$ cat src/rtl/spinner_input_arbiter.sv
// spinner_input_arbiter: merges mouse, USB pulse spinner, analog stick, D-pad and (optionally)
// a user-port AB encoder onto the single 2-bit quadrature spinner input of the core.
// A signed accumulator holds pending motion. It is paced out as one quadrature step every
// STEP_DIV cycles.
// Optional feature: define SPINNER_IO_EN to enable the user-port encoder path.
module spinner_input_arbiter #(
  parameter int unsigned ACC_W    = 12,
  parameter int unsigned STEP_DIV = 3000,
  parameter int unsigned POLL_DIV = 96000
) (
  input  logic       clk_12m,
  input  logic       reset,
  input  logic       mouse_strobe,
  input  logic [7:0] mouse_dx,
  input  logic       spin_mode,
  input  logic [1:0] spin_res,
  input  logic       pulse_l,
  input  logic       pulse_r,
  input  logic [7:0] analog_x,
  input  logic       btn_l,
  input  logic       btn_r,
  input  logic       btn_fast,
  input  logic [1:0] enc_ab,
  output logic [1:0] spinner,
  output logic [2:0] src,
  output logic       busy
);

  localparam int unsigned STEP_W = $clog2(STEP_DIV);
  localparam int unsigned POLL_W = $clog2(POLL_DIV);

  localparam logic [2:0] SRC_MOUSE  = 3'd1;
  localparam logic [2:0] SRC_PULSE  = 3'd2;
  localparam logic [2:0] SRC_ANALOG = 3'd3;
  localparam logic [2:0] SRC_DPAD   = 3'd4;
  localparam logic [2:0] SRC_IO     = 3'd5;

  // Gray-code quadrature walk: forward 00->01->11->10->00, backward is the reverse.
  function automatic logic [1:0] quad_next(input logic [1:0] q, input logic fwd);
    logic [1:0] n;
    unique case (q)
      2'b00:   n = fwd ? 2'b01 : 2'b10;
      2'b01:   n = fwd ? 2'b11 : 2'b00;
      2'b11:   n = fwd ? 2'b10 : 2'b01;
      default: n = fwd ? 2'b00 : 2'b11;
    endcase
    return n;
  endfunction

  logic [ACC_W-1:0]  acc_q, acc_d;
  logic [1:0]        quad_q, quad_d;
  logic [2:0]        src_q, src_d;
  logic [STEP_W-1:0] step_cnt_q, step_cnt_d;
  logic [POLL_W-1:0] poll_cnt_q, poll_cnt_d;
  logic              strobe_q;
  logic [1:0]        spinner_q;

  logic              step_wrap;
  logic              pulse_sel, analog_sel, dpad_sel, poll_run, poll_tc;
  logic              load;
  logic [ACC_W-1:0]  load_val;
  logic [2:0]        load_src;
  logic [1:0]        res_eff, shift;
  logic [ACC_W-1:0]  step_mag, dpad_mag, analog_val, mouse_ext;
  logic              mouse_edge, headroom;
  logic              src_claim;   // a load or mouse event takes ownership this cycle
  logic              io_claim;    // encoder activity claims ownership this cycle
  logic [1:0]        spin_mux;

  assign step_wrap  = (step_cnt_q == STEP_W'(STEP_DIV - 1));
  assign res_eff    = (spin_res == 2'd3) ? 2'd2 : spin_res;
  assign shift      = res_eff + {1'b0, btn_fast};
  assign step_mag   = ACC_W'(2) << shift;
  assign dpad_mag   = btn_fast ? ACC_W'(9) : ACC_W'(4);
  // Small deflections whose high nibble is zero still nudge right by one.
  assign analog_val = (analog_x[7:4] == 4'd0) ? ACC_W'(1)
                                              : {{(ACC_W-4){analog_x[7]}}, analog_x[7:4]};
  assign mouse_ext  = {{(ACC_W-8){mouse_dx[7]}}, mouse_dx};

  assign pulse_sel  = spin_mode & (pulse_l | pulse_r);
  assign analog_sel = ~pulse_sel & (analog_x != 8'd0);
  assign dpad_sel   = ~pulse_sel & ~analog_sel & (btn_l | btn_r);
  assign poll_run   = analog_sel | dpad_sel;
  assign poll_tc    = poll_run & (poll_cnt_q == POLL_W'(POLL_DIV - 1));
  assign load       = pulse_sel | poll_tc;

  assign mouse_edge = mouse_strobe ^ strobe_q;
  // Top two bits equal means the value sits in the lower half range, so a mouse delta fits.
  assign headroom   = (acc_q[ACC_W-1] == acc_q[ACC_W-2]);
  assign src_claim  = load | mouse_edge;

  // Pick the load value and owner for whichever source wins this cycle.
  always_comb begin
    load_val = '0;
    load_src = SRC_PULSE;
    if (pulse_sel) begin
      load_val = pulse_r ? step_mag : -step_mag;
      load_src = SRC_PULSE;
    end else if (analog_sel) begin
      load_val = analog_val;
      load_src = SRC_ANALOG;
    end else if (dpad_sel) begin
      load_val = btn_r ? dpad_mag : -dpad_mag;
      load_src = SRC_DPAD;
    end
  end

  // Next state: step engine first, then encoder ownership, then loads / mouse override.
  always_comb begin
    acc_d      = acc_q;
    quad_d     = quad_q;
    src_d      = src_q;
    step_cnt_d = step_wrap ? '0 : step_cnt_q + STEP_W'(1);
    poll_cnt_d = '0;
    if (poll_run) begin
      poll_cnt_d = poll_tc ? '0 : poll_cnt_q + POLL_W'(1);
    end
    if (step_wrap && (acc_q != '0)) begin
      quad_d = quad_next(quad_q, ~acc_q[ACC_W-1]);
      acc_d  = acc_q[ACC_W-1] ? acc_q + ACC_W'(1) : acc_q - ACC_W'(1);
    end
    if (io_claim) begin
      src_d = SRC_IO;
    end
    if (load) begin
      acc_d = load_val;
      src_d = load_src;
    end else if (mouse_edge) begin
      src_d = SRC_MOUSE;
      if (headroom) begin
        acc_d = acc_q + mouse_ext;
      end
    end
  end

  // Core state registers with synchronous reset.
  always_ff @(posedge clk_12m) begin
    if (reset) begin
      acc_q      <= '0;
      quad_q     <= 2'b11;
      src_q      <= '0;
      step_cnt_q <= '0;
      poll_cnt_q <= '0;
      strobe_q   <= mouse_strobe;
      spinner_q  <= 2'b11;
    end else begin
      acc_q      <= acc_d;
      quad_q     <= quad_d;
      src_q      <= src_d;
      step_cnt_q <= step_cnt_d;
      poll_cnt_q <= poll_cnt_d;
      strobe_q   <= mouse_strobe;
      spinner_q  <= spin_mux;
    end
  end

`ifdef SPINNER_IO_EN
  logic [1:0] enc_s1_q, enc_s2_q, enc_q, io_quad_q;
  logic       io_mode_q;
  logic       a_edge;

  assign io_claim = (enc_s2_q != enc_q);
  assign a_edge   = (enc_s2_q[0] != enc_q[0]);
  assign spin_mux = io_mode_q ? io_quad_q : quad_q;

  // Encoder synchroniser, A-edge stepping (halves resolution) and IO ownership flag.
  always_ff @(posedge clk_12m) begin
    if (reset) begin
      enc_s1_q  <= '0;
      enc_s2_q  <= '0;
      enc_q     <= '0;
      io_quad_q <= 2'b11;
      io_mode_q <= 1'b0;
    end else begin
      enc_s1_q <= enc_ab;
      enc_s2_q <= enc_s1_q;
      enc_q    <= enc_s2_q;
      if (a_edge) begin
        io_quad_q <= quad_next(io_quad_q, enc_s2_q[0] ^ enc_s2_q[1]);
      end
      if (src_claim) begin
        io_mode_q <= 1'b0;
      end else if (io_claim) begin
        io_mode_q <= 1'b1;
      end
    end
  end
`else
  logic unused_enc;
  assign unused_enc = ^{enc_ab, src_claim};
  assign io_claim   = 1'b0;
  assign spin_mux   = quad_q;
`endif

  assign spinner = spinner_q;
  assign src     = src_q;
  assign busy    = |acc_q;

endmodule
$ cat config.mk
export PLATFORM = asap7
export DESIGN_NAME = spinner_input_arbiter
export DESIGN_NICKNAME = d
export VERILOG_FILES = /design/src/rtl/spinner_input_arbiter.sv
export SDC_FILE = /design/constraint.sdc
export NUM_CORES = 1
export LEC_CHECK = 0
export CORE_MARGIN = 3
export CORE_UTILIZATION = 40
export CORNER = TC
export CTS_CLUSTER_DIAMETER = 50
export CTS_CLUSTER_SIZE = 40
export DETAILED_ROUTE_END_ITERATION = 8
export DONT_BUFFER_PORTS = 1
export SETUP_SLACK_MARGIN = 2.0
export SYNTH_ARGS = -nofsm -noshare
export SYNTH_HDL_FRONTEND = slang
export SYNTH_SLANG_ARGS = --single-unit
$ cat constraint.sdc
# times in ps, capacitances in fF
create_clock -name clk_12m -period 480 [get_ports clk_12m]
set_input_delay 120 -clock clk_12m [delete_from_list [all_inputs] [get_ports clk_12m]]
set_output_delay 120 -clock clk_12m [all_outputs]
set_load 1 [all_outputs]
==> results of run 1 <==
layer usage:
metal / vias to the layer above / part of all wire, % / GRT usage, %
M1: 1535 / - / -
M2: 2038 / 40 / 9.31
M3: 184 / 47 / 8.14
M4: 31 / 9.1 / 1.63
M5: 0 / 4.4 / 1.48
M6: 0 / 0 / 0
M7: - / 0 / 0
final cells by class:
type                       count  area, sq um  area share (%)
timing repair buffer           9        0.787            1.42
sequential                    49         14.3            25.8
multi-input combinational    322         35.2            63.6
inverter                      41         1.81            3.26
clock buffer                   7        0.787            1.42
tap                           82         2.39            4.31
clock inverter                 1        0.117           0.210
worst max-delay path: stages, from the launching register on:
cell      delay, ps
DFFHQNx1         72
OR5x1            63
OR4x1            57
OR4x2            61
OA21x2           44
OA22x2           47
INVx2            20
OR4x1            20
AND4x2           33
sequential cells by signal, indices dropped and copies added (netlist names):
register    flops
strobe_q        1
quad_q          2
poll_cnt_q     17
src             3
spinner         2
step_cnt_q     12
acc_q          12
through the flow:
stage,util [%],setup slack (ps),power [mW],cells
after floorplan,-,42.8,0.273,440
after detailed placement,42.8,47.7,0.282,503
final,43.5,45.4,0.350,511
after global routing,43.5,33.4,0.361,511
after CTS,43.5,48.2,0.351,511
after global placement,42.8,47.1,0.281,503
power groups by stage:
stage	registers, mW	clock network (mW)	logic, mW
6_report	0.140	0.0727	0.138
5_1_grt	0.140	0.0770	0.144
4_1_cts	0.140	0.0740	0.138
3_5_place_dp	0.145	0	0.137
3_3_place_gp	0.145	0	0.137
2_1_floorplan	0.138	0	0.136
cells in the final DEF, fill, tap and decap left out, types with 10 or more instances in the layout:
cell type	netlist	routed
AND2x2	11	11
AND3x1	42	42
AND4x1	10	10
AO21x1	27	27
DFFHQNx1	49	49
INVx1	40	40
NAND2x1	32	32
NOR2x1	11	11
OA211x2	13	13
OA21x2	15	15
OAI21x1	13	13
OR2x2	10	10
OR3x1	34	34
OR4x1	12	12
XNOR2x2	22	22
XOR2x2	14	14
kinds of logic (layout without fill, tap and decap cells):
logic type | after synthesis | after routing
adders and majority gates | 7 | 7
AOI/OAI and AO/OA | 101 | 101
DFF | 49 | 49
buffers and inverters | 69 | 58
xor gates and xnor gates | 36 | 36
and+or+nand+nor | 178 | 178
final timing paths:
path / to / slack (ps) / cells after the start
min reg2reg: spinner[1] / 59 / 1
max: acc_q[10] / 45 / 8
max reg2reg: acc_q[10] / 45 / 8
min: strobe_q / 42 / 0
==> impl_metrics.tcl, run 1 <==
set metrics [dict create \
    criticalPathCategory "reg2reg" \
    gp_congestion 0.551 \
    grt_usage_pct 4.23 \
    dr.pass1.iters 4 \
    tns_ps 0 \
    setup_viol 0 \
    start_kind "register" \
    synth_common_cells "49 x DFFHQNx1, 42 x AND3x1, 40 x INVx1" \
    cts_root_buffer "BUFx4" \
    crit_required_ps 527 \
    ys_ff_latch 49 \
    io_pins 35 \
    yosysMostFrequentCell "DFFHQNx1" \
    holdWs_ps 41.7 \
    dieArea_sq_um 309 \
    hold_class "in2reg" \
    ys_types 39 \
    p_sw_share_pct 33.2 \
    min_from "mouse_strobe" \
    cts_hold_buf 0 \
    m4_length_um 99 \
    cts_tree "built" \
    drt_iter0_drc 134 \
    route.m3.wl_um 505 \
    synthesis.instances 440 \
    skew_ps 3.91 \
    grt_pass1_vias 3553 \
    p_int_mw 0.234 \
    ant_nets 0 \
    yosys.area.top_type "DFFHQNx1" \
    fillers 662 \
    synthSimpleGateAreaFrac_pct 31.1 \
    synth_comb_area_leader "simple AND/OR/NAND/NOR gates" \
    rr_startpoint "poll_cnt_q[0]" \
    place_area_sq_um 54.5 \
    fin_crit_ps 435 \
    synth_area_leaders "DFFHQNx1 27%, AND3x1 6.9%, XNOR2x2 6.6%, OR3x1 5.6%, NAND2x1 5.2%" \
    die_x_um 17.6 \
    synth_fa_ha_area_share_pct 1.99 \
    synth_nets 471 \
    max_freq_ghz 2.30 \
    postCtsSetupBuffers 0 \
    hold_viol 0 \
    clockBufferDepth 2 \
    grt_max_degree 19 \
    worst_slew_pin_slew_ps 106 \
    cts_max_level 2 \
    synth.avg_cell_area_sq_um 0.122 \
    grt_remaining_overflow 0 \
    num_vias 3788 \
    async_flop_share_pct 0 \
    max-vdd-ir-drop_v 0.00190 \
    wl_m2_um 431 \
    syn_area_sq_um 53.5 \
    pwr-share-seq_pct 39.9 \
    clk_latency_ps 59 \
    drc 0 \
    power_density_mw_per_mm2 6320 \
    switchingPower_mw 0.116 \
    critPathLaunch "poll_cnt_q[0]" \
    slew_violations 0 \
    wl_mm 1.09 \
    worstSetupEndpointType "register" \
    grt_setup_unrepaired "no" \
    cts.clk_slew.worst_paths_ps 28 \
    cts_sinks 49 \
    post-dp-hpwl_um 844 \
    maxSlewHeadroom_pct 66.9 \
    rows 41 \
    comb_power_share_pct 39.3 \
    yosysWarnings 1 \
    crit_path_max_fanout 10 \
    drive_above_1_share_pct 27.3 \
    io_buffer_count 0 \
    numCtsBuffers 5 \
    stdcell_area_sq_um 55.4 \
    finalNetCount 459 \
    post_cts_resized 0 \
    synth_xor_xnor_area_share_pct 10.8 \
    area.growth.synth_to_final_pct 3.54 \
    diodes 0 \
    yosysSeqAreaShare_pct 26.7 \
    synth_compound_area_share_pct 22.0 \
    maxCapViolations 0 \
    synth_top_cell_area_share_pct 26.7 \
    power.leakage_nw 43.9 \
    synth-main-ff-cell "DFFHQNx1" \
    cp.arrival_ps 482 \
    status "completed" \
    fin_crit_sh_pct 90.5 \
    grt_first_pass_wirelength_mm 1.73 \
    clockPowerShare_pct 20.8 \
    initial_core_util_pct 42.0 \
    viasPerCell 7.41 \
    wl_per_cell_um 2.12 \
    core_area_sq_um 127 \
    dieHeight_um 17.6 \
]
No activity file was read; power rests on OpenSTA's default activity.
==> inputs of run 2 (changes only) <==
--- a/config.mk
+++ b/config.mk
@@ -12,6 +12,7 @@
 export CTS_CLUSTER_SIZE = 40
 export DETAILED_ROUTE_END_ITERATION = 8
 export DONT_BUFFER_PORTS = 1
+export MAX_ROUTING_LAYER = M5
 export SETUP_SLACK_MARGIN = 2.0
 export SYNTH_ARGS = -nofsm -noshare
 export SYNTH_HDL_FRONTEND = slang
==> run 2 against run 1 <==
Net effect: sequential share of layout area unchanged; critical path depth unchanged; count of clock-buffer cells in the layout unchanged; final cell count unchanged; core utilization unchanged; maximum frequency decreased by 0.19%; first-iteration DRC count decreased by 9.0%; critical endpoint unchanged; highest routed layer unchanged.
==> impl_metrics.tcl, run 2 (same netlist as run 1, synthesis figures left out) <==
set metrics [dict create \
    layout_common_cells "49 x DFFHQNx1, 42 x AND3x1, 40 x INVx1" \
    io_buffer_count 0 \
    cts.clk_slew.worst_paths_ps 28 \
    ant_nets 0 \
    initial_core_util_pct 42.0 \
    grt_first_pass_wirelength_mm 1.73 \
    dieArea_sq_um 309 \
    clockBufferDepth 2 \
    cts_tree "built" \
    worst_slew_pin_slew_ps 108 \
    gp_congestion 0.603 \
    power.leakage_nw 43.9 \
    wl_m2_um 443 \
    largestRegisters "poll_cnt_q: 17 flops, acc_q: 12 flops, step_cnt_q: 12 flops" \
    p_total_mw 0.351 \
    dr.pass1.iters 2 \
    grt_remaining_overflow 0 \
    start_kind "register" \
    drc 0 \
    tns_ps 0 \
    max-vdd-ir-drop_v 0.00159 \
    status "completed" \
    post_cts_resized 0 \
    largest_reg_flops 17 \
    maxSlewHeadroom_pct 66.1 \
    numCtsBuffers 5 \
    diodes 0 \
    hold_class "in2reg" \
    wl_per_cell_um 2.16 \
    worstSetupEndpointType "register" \
    max_freq_ghz 2.30 \
    dieHeight_um 17.6 \
    power_density_mw_per_mm2 6330 \
    post-dp-hpwl_um 843 \
    num_vias 3909 \
    grt_usage_pct 5.55 \
    clk_latency_ps 60 \
    fin_crit_ps 435 \
    postCtsSetupBuffers 0 \
    drive_above_1_share_pct 27.3 \
    fin_crit_sh_pct 90.7 \
    crit_path_max_fanout 10 \
    grt_setup_unrepaired "no" \
    rows 41 \
    maxCapViolations 0 \
    m4_length_um 99 \
    crit_required_ps 528 \
    io_pins 35 \
    setup_viol 0 \
    cp.arrival_ps 483 \
    grt_pass1_vias 3440 \
    hold_viol 0 \
    core_area_sq_um 127 \
    cts_hold_buf 0 \
    regMostFlops "poll_cnt_q" \
    area.growth.synth_to_final_pct 3.54 \
    cts_sinks 49 \
    final_util_pct 43.5 \
    skew_ps 4.40 \
    cts_root_buffer "BUFx4" \
    wl_mm 1.10 \
    route.m3.wl_um 518 \
    layout_commonest_cell "DFFHQNx1" \
    viasPerCell 7.65 \
    die_x_um 17.6 \
    cts_max_level 2 \
    criticalPathCategory "reg2reg" \
    drt_iter0_drc 122 \
    fillers 674 \
    finalNetCount 459 \
    slew_violations 0 \
    grt_max_degree 19 \
]
[run 2: cell counts in the layout (fill, tap and decap cells not counted)]
Identical to the previous run, type by type.
[run 2: per-stage QoR]
stage                     instance area (sq um)  hold slack (ps)  instances  worst slack [ps]
after floorplan                            53.5             56.3        440              42.8
after global placement                     54.5             58.6        503              47.6
after detailed placement                   54.5             59.8        503              46.5
after CTS                                  55.4             40.8        511              47.5
after global routing                       55.4             38.7        511              33.6
final                                      55.4             42.1        511              44.6
[run 2: critical path: stages, from the launching register on]
cell      delay (ps)
DFFHQNx1          71
OR5x1             64
OR4x1             58
OR4x2             61
OA21x2            44
OA22x2            47
AND3x1            27
NAND2x1           11
AND4x2            35
[run 2: path summary, 6_finish.rpt]
check / start / endpoint / slack, ps / depth (start not counted)
hold / removal: mouse_strobe / strobe_q / 42 / 0
setup / recovery: poll_cnt_q[0] / acc_q[10] / 45 / 8
setup reg to reg: poll_cnt_q[0] / acc_q[10] / 45 / 8
hold reg to reg: quad_q[0] / spinner[0] / 59 / 1
[run 2: per-layer routing]
metal  track usage (%)  part of all wire (%)
M2                9.66                    40
M3                8.15                    47
M4                1.50                   9.0
M5                1.38                   3.7
M6                   -                     0
M7                   -                     0
[run 2: final cells by class]
class | instances | area [sq um] | area share [%]
Clock buffer | 7 | 0.787 | 1.42
Clock inverter | 1 | 0.117 | 0.210
Inverter | 41 | 1.81 | 3.26
Multi-Input combinational cell | 322 | 35.2 | 63.6
Sequential cell | 49 | 14.3 | 25.8
Tap cell | 82 | 2.39 | 4.31
Timing Repair Buffer | 9 | 0.787 | 1.42
[run 2: power breakdown]
part           switching (mW)  internal (mW)  total (mW)
Sequential             0.0115          0.128       0.140
Combinational          0.0635         0.0743       0.138
Clock                  0.0419         0.0313      0.0732
==> inputs of run 3 (changes only) <==
--- a/config.mk
+++ b/config.mk
@@ -5,6 +5,7 @@
 export SDC_FILE = /design/constraint.sdc
 export NUM_CORES = 1
 export LEC_CHECK = 0
+export ABC_AREA = 1
 export CORE_MARGIN = 3
 export CORE_UTILIZATION = 40
 export CORNER = TC
==> run 3 against run 2 <==
Net effect: clock power increased by 27%; final cell count is 25% higher; critical path depth is 3 lower; highest routed layer unchanged; area after synthesis up 17%; worst setup slack improved by 29 ps; synthesized cell count up 25%; global-route usage is 0.13 points lower; hold slack got worse by 0.99 ps; combinational power grew 37%; sequential cell count unchanged.
==> impl_metrics.tcl, run 3 <==
set metrics [dict create \
    criticalPathCategory "reg2out" \
    skew_ps 4.59 \
    cts.clk_slew.worst_paths_ps 30 \
    dp_slack_ps 78.2 \
    maxSlewHeadroom_pct 59.9 \
    ys_ff_latch 49 \
    cts_sinks 49 \
    cp.arrival_ps 287 \
    max-vdd-ir-drop_v 0.00226 \
    clk_latency_ps 60 \
    ys_types 36 \
    area.growth.synth_to_final_pct 4.37 \
    postCtsSetupBuffers 0 \
    multi_input_area_sq_um 42.7 \
    cts_tree "built" \
    finalNetCount 577 \
    numCtsBuffers 5 \
    dr.pass1.iters 2 \
    grt_remaining_overflow 0 \
    maxCapViolations 0 \
    crit_required_ps 360 \
    switchingPower_mw 0.163 \
    setup_viol 0 \
    initial_core_util_pct 41.3 \
    clockPowerShare_pct 22.0 \
    core_area_sq_um 151 \
    synth_top_cell_area_share_pct 22.9 \
    synth_nets 583 \
    m4_length_um 106 \
    hold_class "in2reg" \
    die_x_um 18.5 \
    hold_viol 0 \
    drt_iter0_drc 39 \
    worst_slew_pin_slew_ps 128 \
    ant_nets 0 \
    p_int_mw 0.259 \
    yosysMostFrequentCell "NAND2x1" \
    grt_max_degree 17 \
    fin_crit_ps 407 \
    tns_ps 0 \
    drive_above_1_share_pct 18.5 \
    comb_power_share_pct 44.7 \
    yosysSeqAreaShare_pct 22.9 \
    diodes 0 \
    dieArea_sq_um 342 \
    syn_area_sq_um 62.4 \
    pwr-share-seq_pct 33.3 \
    route.m3.wl_um 532 \
    regMostFlops "poll_cnt_q" \
    io_pins 35 \
    cts_hold_buf 0 \
    setup_ws_ps 73.4 \
    grt_first_pass_wirelength_mm 1.89 \
    cts_max_level 2 \
    start_kind "register" \
    fillers 801 \
    max_freq_ghz 2.46 \
    cts_root_buffer "BUFx4" \
    wl_mm 1.16 \
    grt_setup_unrepaired "no" \
    grt_usage_pct 5.42 \
    largest_reg_flops 17 \
    crit_path_max_fanout 7 \
    synth-main-ff-cell "DFFHQNx1" \
    clockBufferDepth 2 \
    layout_common_cells "88 x NAND2x1, 80 x INVx1, 60 x NOR2x1" \
    layout_commonest_cell "NAND2x1" \
    fin_crit_sh_pct 84.7 \
    wl_m2_um 484 \
    yosysWarnings 1 \
    status "completed" \
    synth_common_cells "88 x NAND2x1, 80 x INVx1, 60 x NOR2x1" \
    drc 0 \
    grt_pass1_vias 3960 \
    post-dp-hpwl_um 994 \
    viasPerCell 6.43 \
    synth.avg_cell_area_sq_um 0.113 \
    p_sw_share_pct 38.7 \
    gp_congestion 0.630 \
    dieHeight_um 18.5 \
    power.leakage_nw 49.6 \
    post_cts_resized 0 \
    async_flop_share_pct 0 \
    largestRegisters "poll_cnt_q: 17 flops, acc_q: 12 flops, step_cnt_q: 12 flops" \
    rows 45 \
    wl_per_cell_um 1.83 \
    synth_area_leaders "DFFHQNx1 23%, NAND2x1 12%, AOI21x1 9.2%, NOR2x1 8.4%, XOR2x2 5.9%" \
    power_density_mw_per_mm2 6480 \
    worstSetupEndpointType "output port" \
    synthesis.instances 552 \
    num_vias 4099 \
    yosys.area.top_type "DFFHQNx1" \
    slew_violations 0 \
    register_area_sq_um 14.3 \
    io_buffer_count 0 \
]
## run 3: cell types whose count changed after synthesis, sizes merged, moves of 17 or more
cell / delta
NAND2: +57
OAI21: +17
AOI21: +43
INV: +46
OR3: -28
NOR2: +53
## run 3: per-stage QoR
stage	util [%]	cell area (sq um)	power (mW)	hold WS, ps	instances
floorplan	-	62.4	0.322	52.3	552
global placement	42.3	63.8	0.333	53.6	629
detailed placement	42.3	63.8	0.335	54.1	629
CTS	43.1	65.1	0.424	39.6	637
global route	43.1	65.1	0.437	36.4	637
finish	43.1	65.1	0.422	41.1	637
## run 3: area by class of cell
class / count / share of cell area, %
repair buffers: 3 / 0.403
clock inverters: 1 / 0.179
inverters: 87 / 6.07
well taps: 90 / 4.03
clock buffers: 7 / 1.77
flip-flops and latches: 49 / 22.0
multi-input cells: 400 / 65.6
## run 3: logic make-up after synthesis
kind of cell / Yosys count / synth area share [%]
simple gates: 239 / 36.2
compound gates: 121 / 21.8
flops: 49 / 22.9
buf+inv: 103 / 8.63
fa+ha+maj: 3 / 0.865
xor+xnor: 37 / 9.52
## run 3: final timing paths
| path | slack (ps) | startpoint | cells past startpoint | to |
|---|---|---|---|---|
| worst max-delay path | 73 | acc_q[11] | 5 | busy |
| worst min-delay path | 41 | mouse_strobe | 0 | strobe_q |
| worst max register to register | 116 | acc_q[11] | 8 | acc_q[6] |
| worst min register to register | 54 | quad_q[1] | 1 | spinner[1] |
## run 3: critical path, stage by stage (launching register included)
cell and delay, ps:
DFFHQNx1 89, INVx2 39, NOR2x1 31, NAND2x1 26, NOR2x2 23, INVx4 15
## run 3: metal layers
| layer | share of wire, % | track usage, % |
|---|---|---|
| M6 | 0 | - |
| M7 | 0 | - |
| M5 | 3.4 | 1.01 |
| M4 | 9.1 | 2.02 |
| M3 | 46 | 7.95 |
| M2 | 42 | 9.24 |
## run 3: power groups by stage
stage | Sequential, mW | Clock (mW) | Combinational (mW)
after floorplan | 0.138 | 0 | 0.185
after global placement | 0.146 | 0 | 0.187
after detailed placement | 0.146 | 0 | 0.189
after CTS | 0.141 | 0.0947 | 0.189
after global routing | 0.141 | 0.0978 | 0.198
final | 0.141 | 0.0928 | 0.189
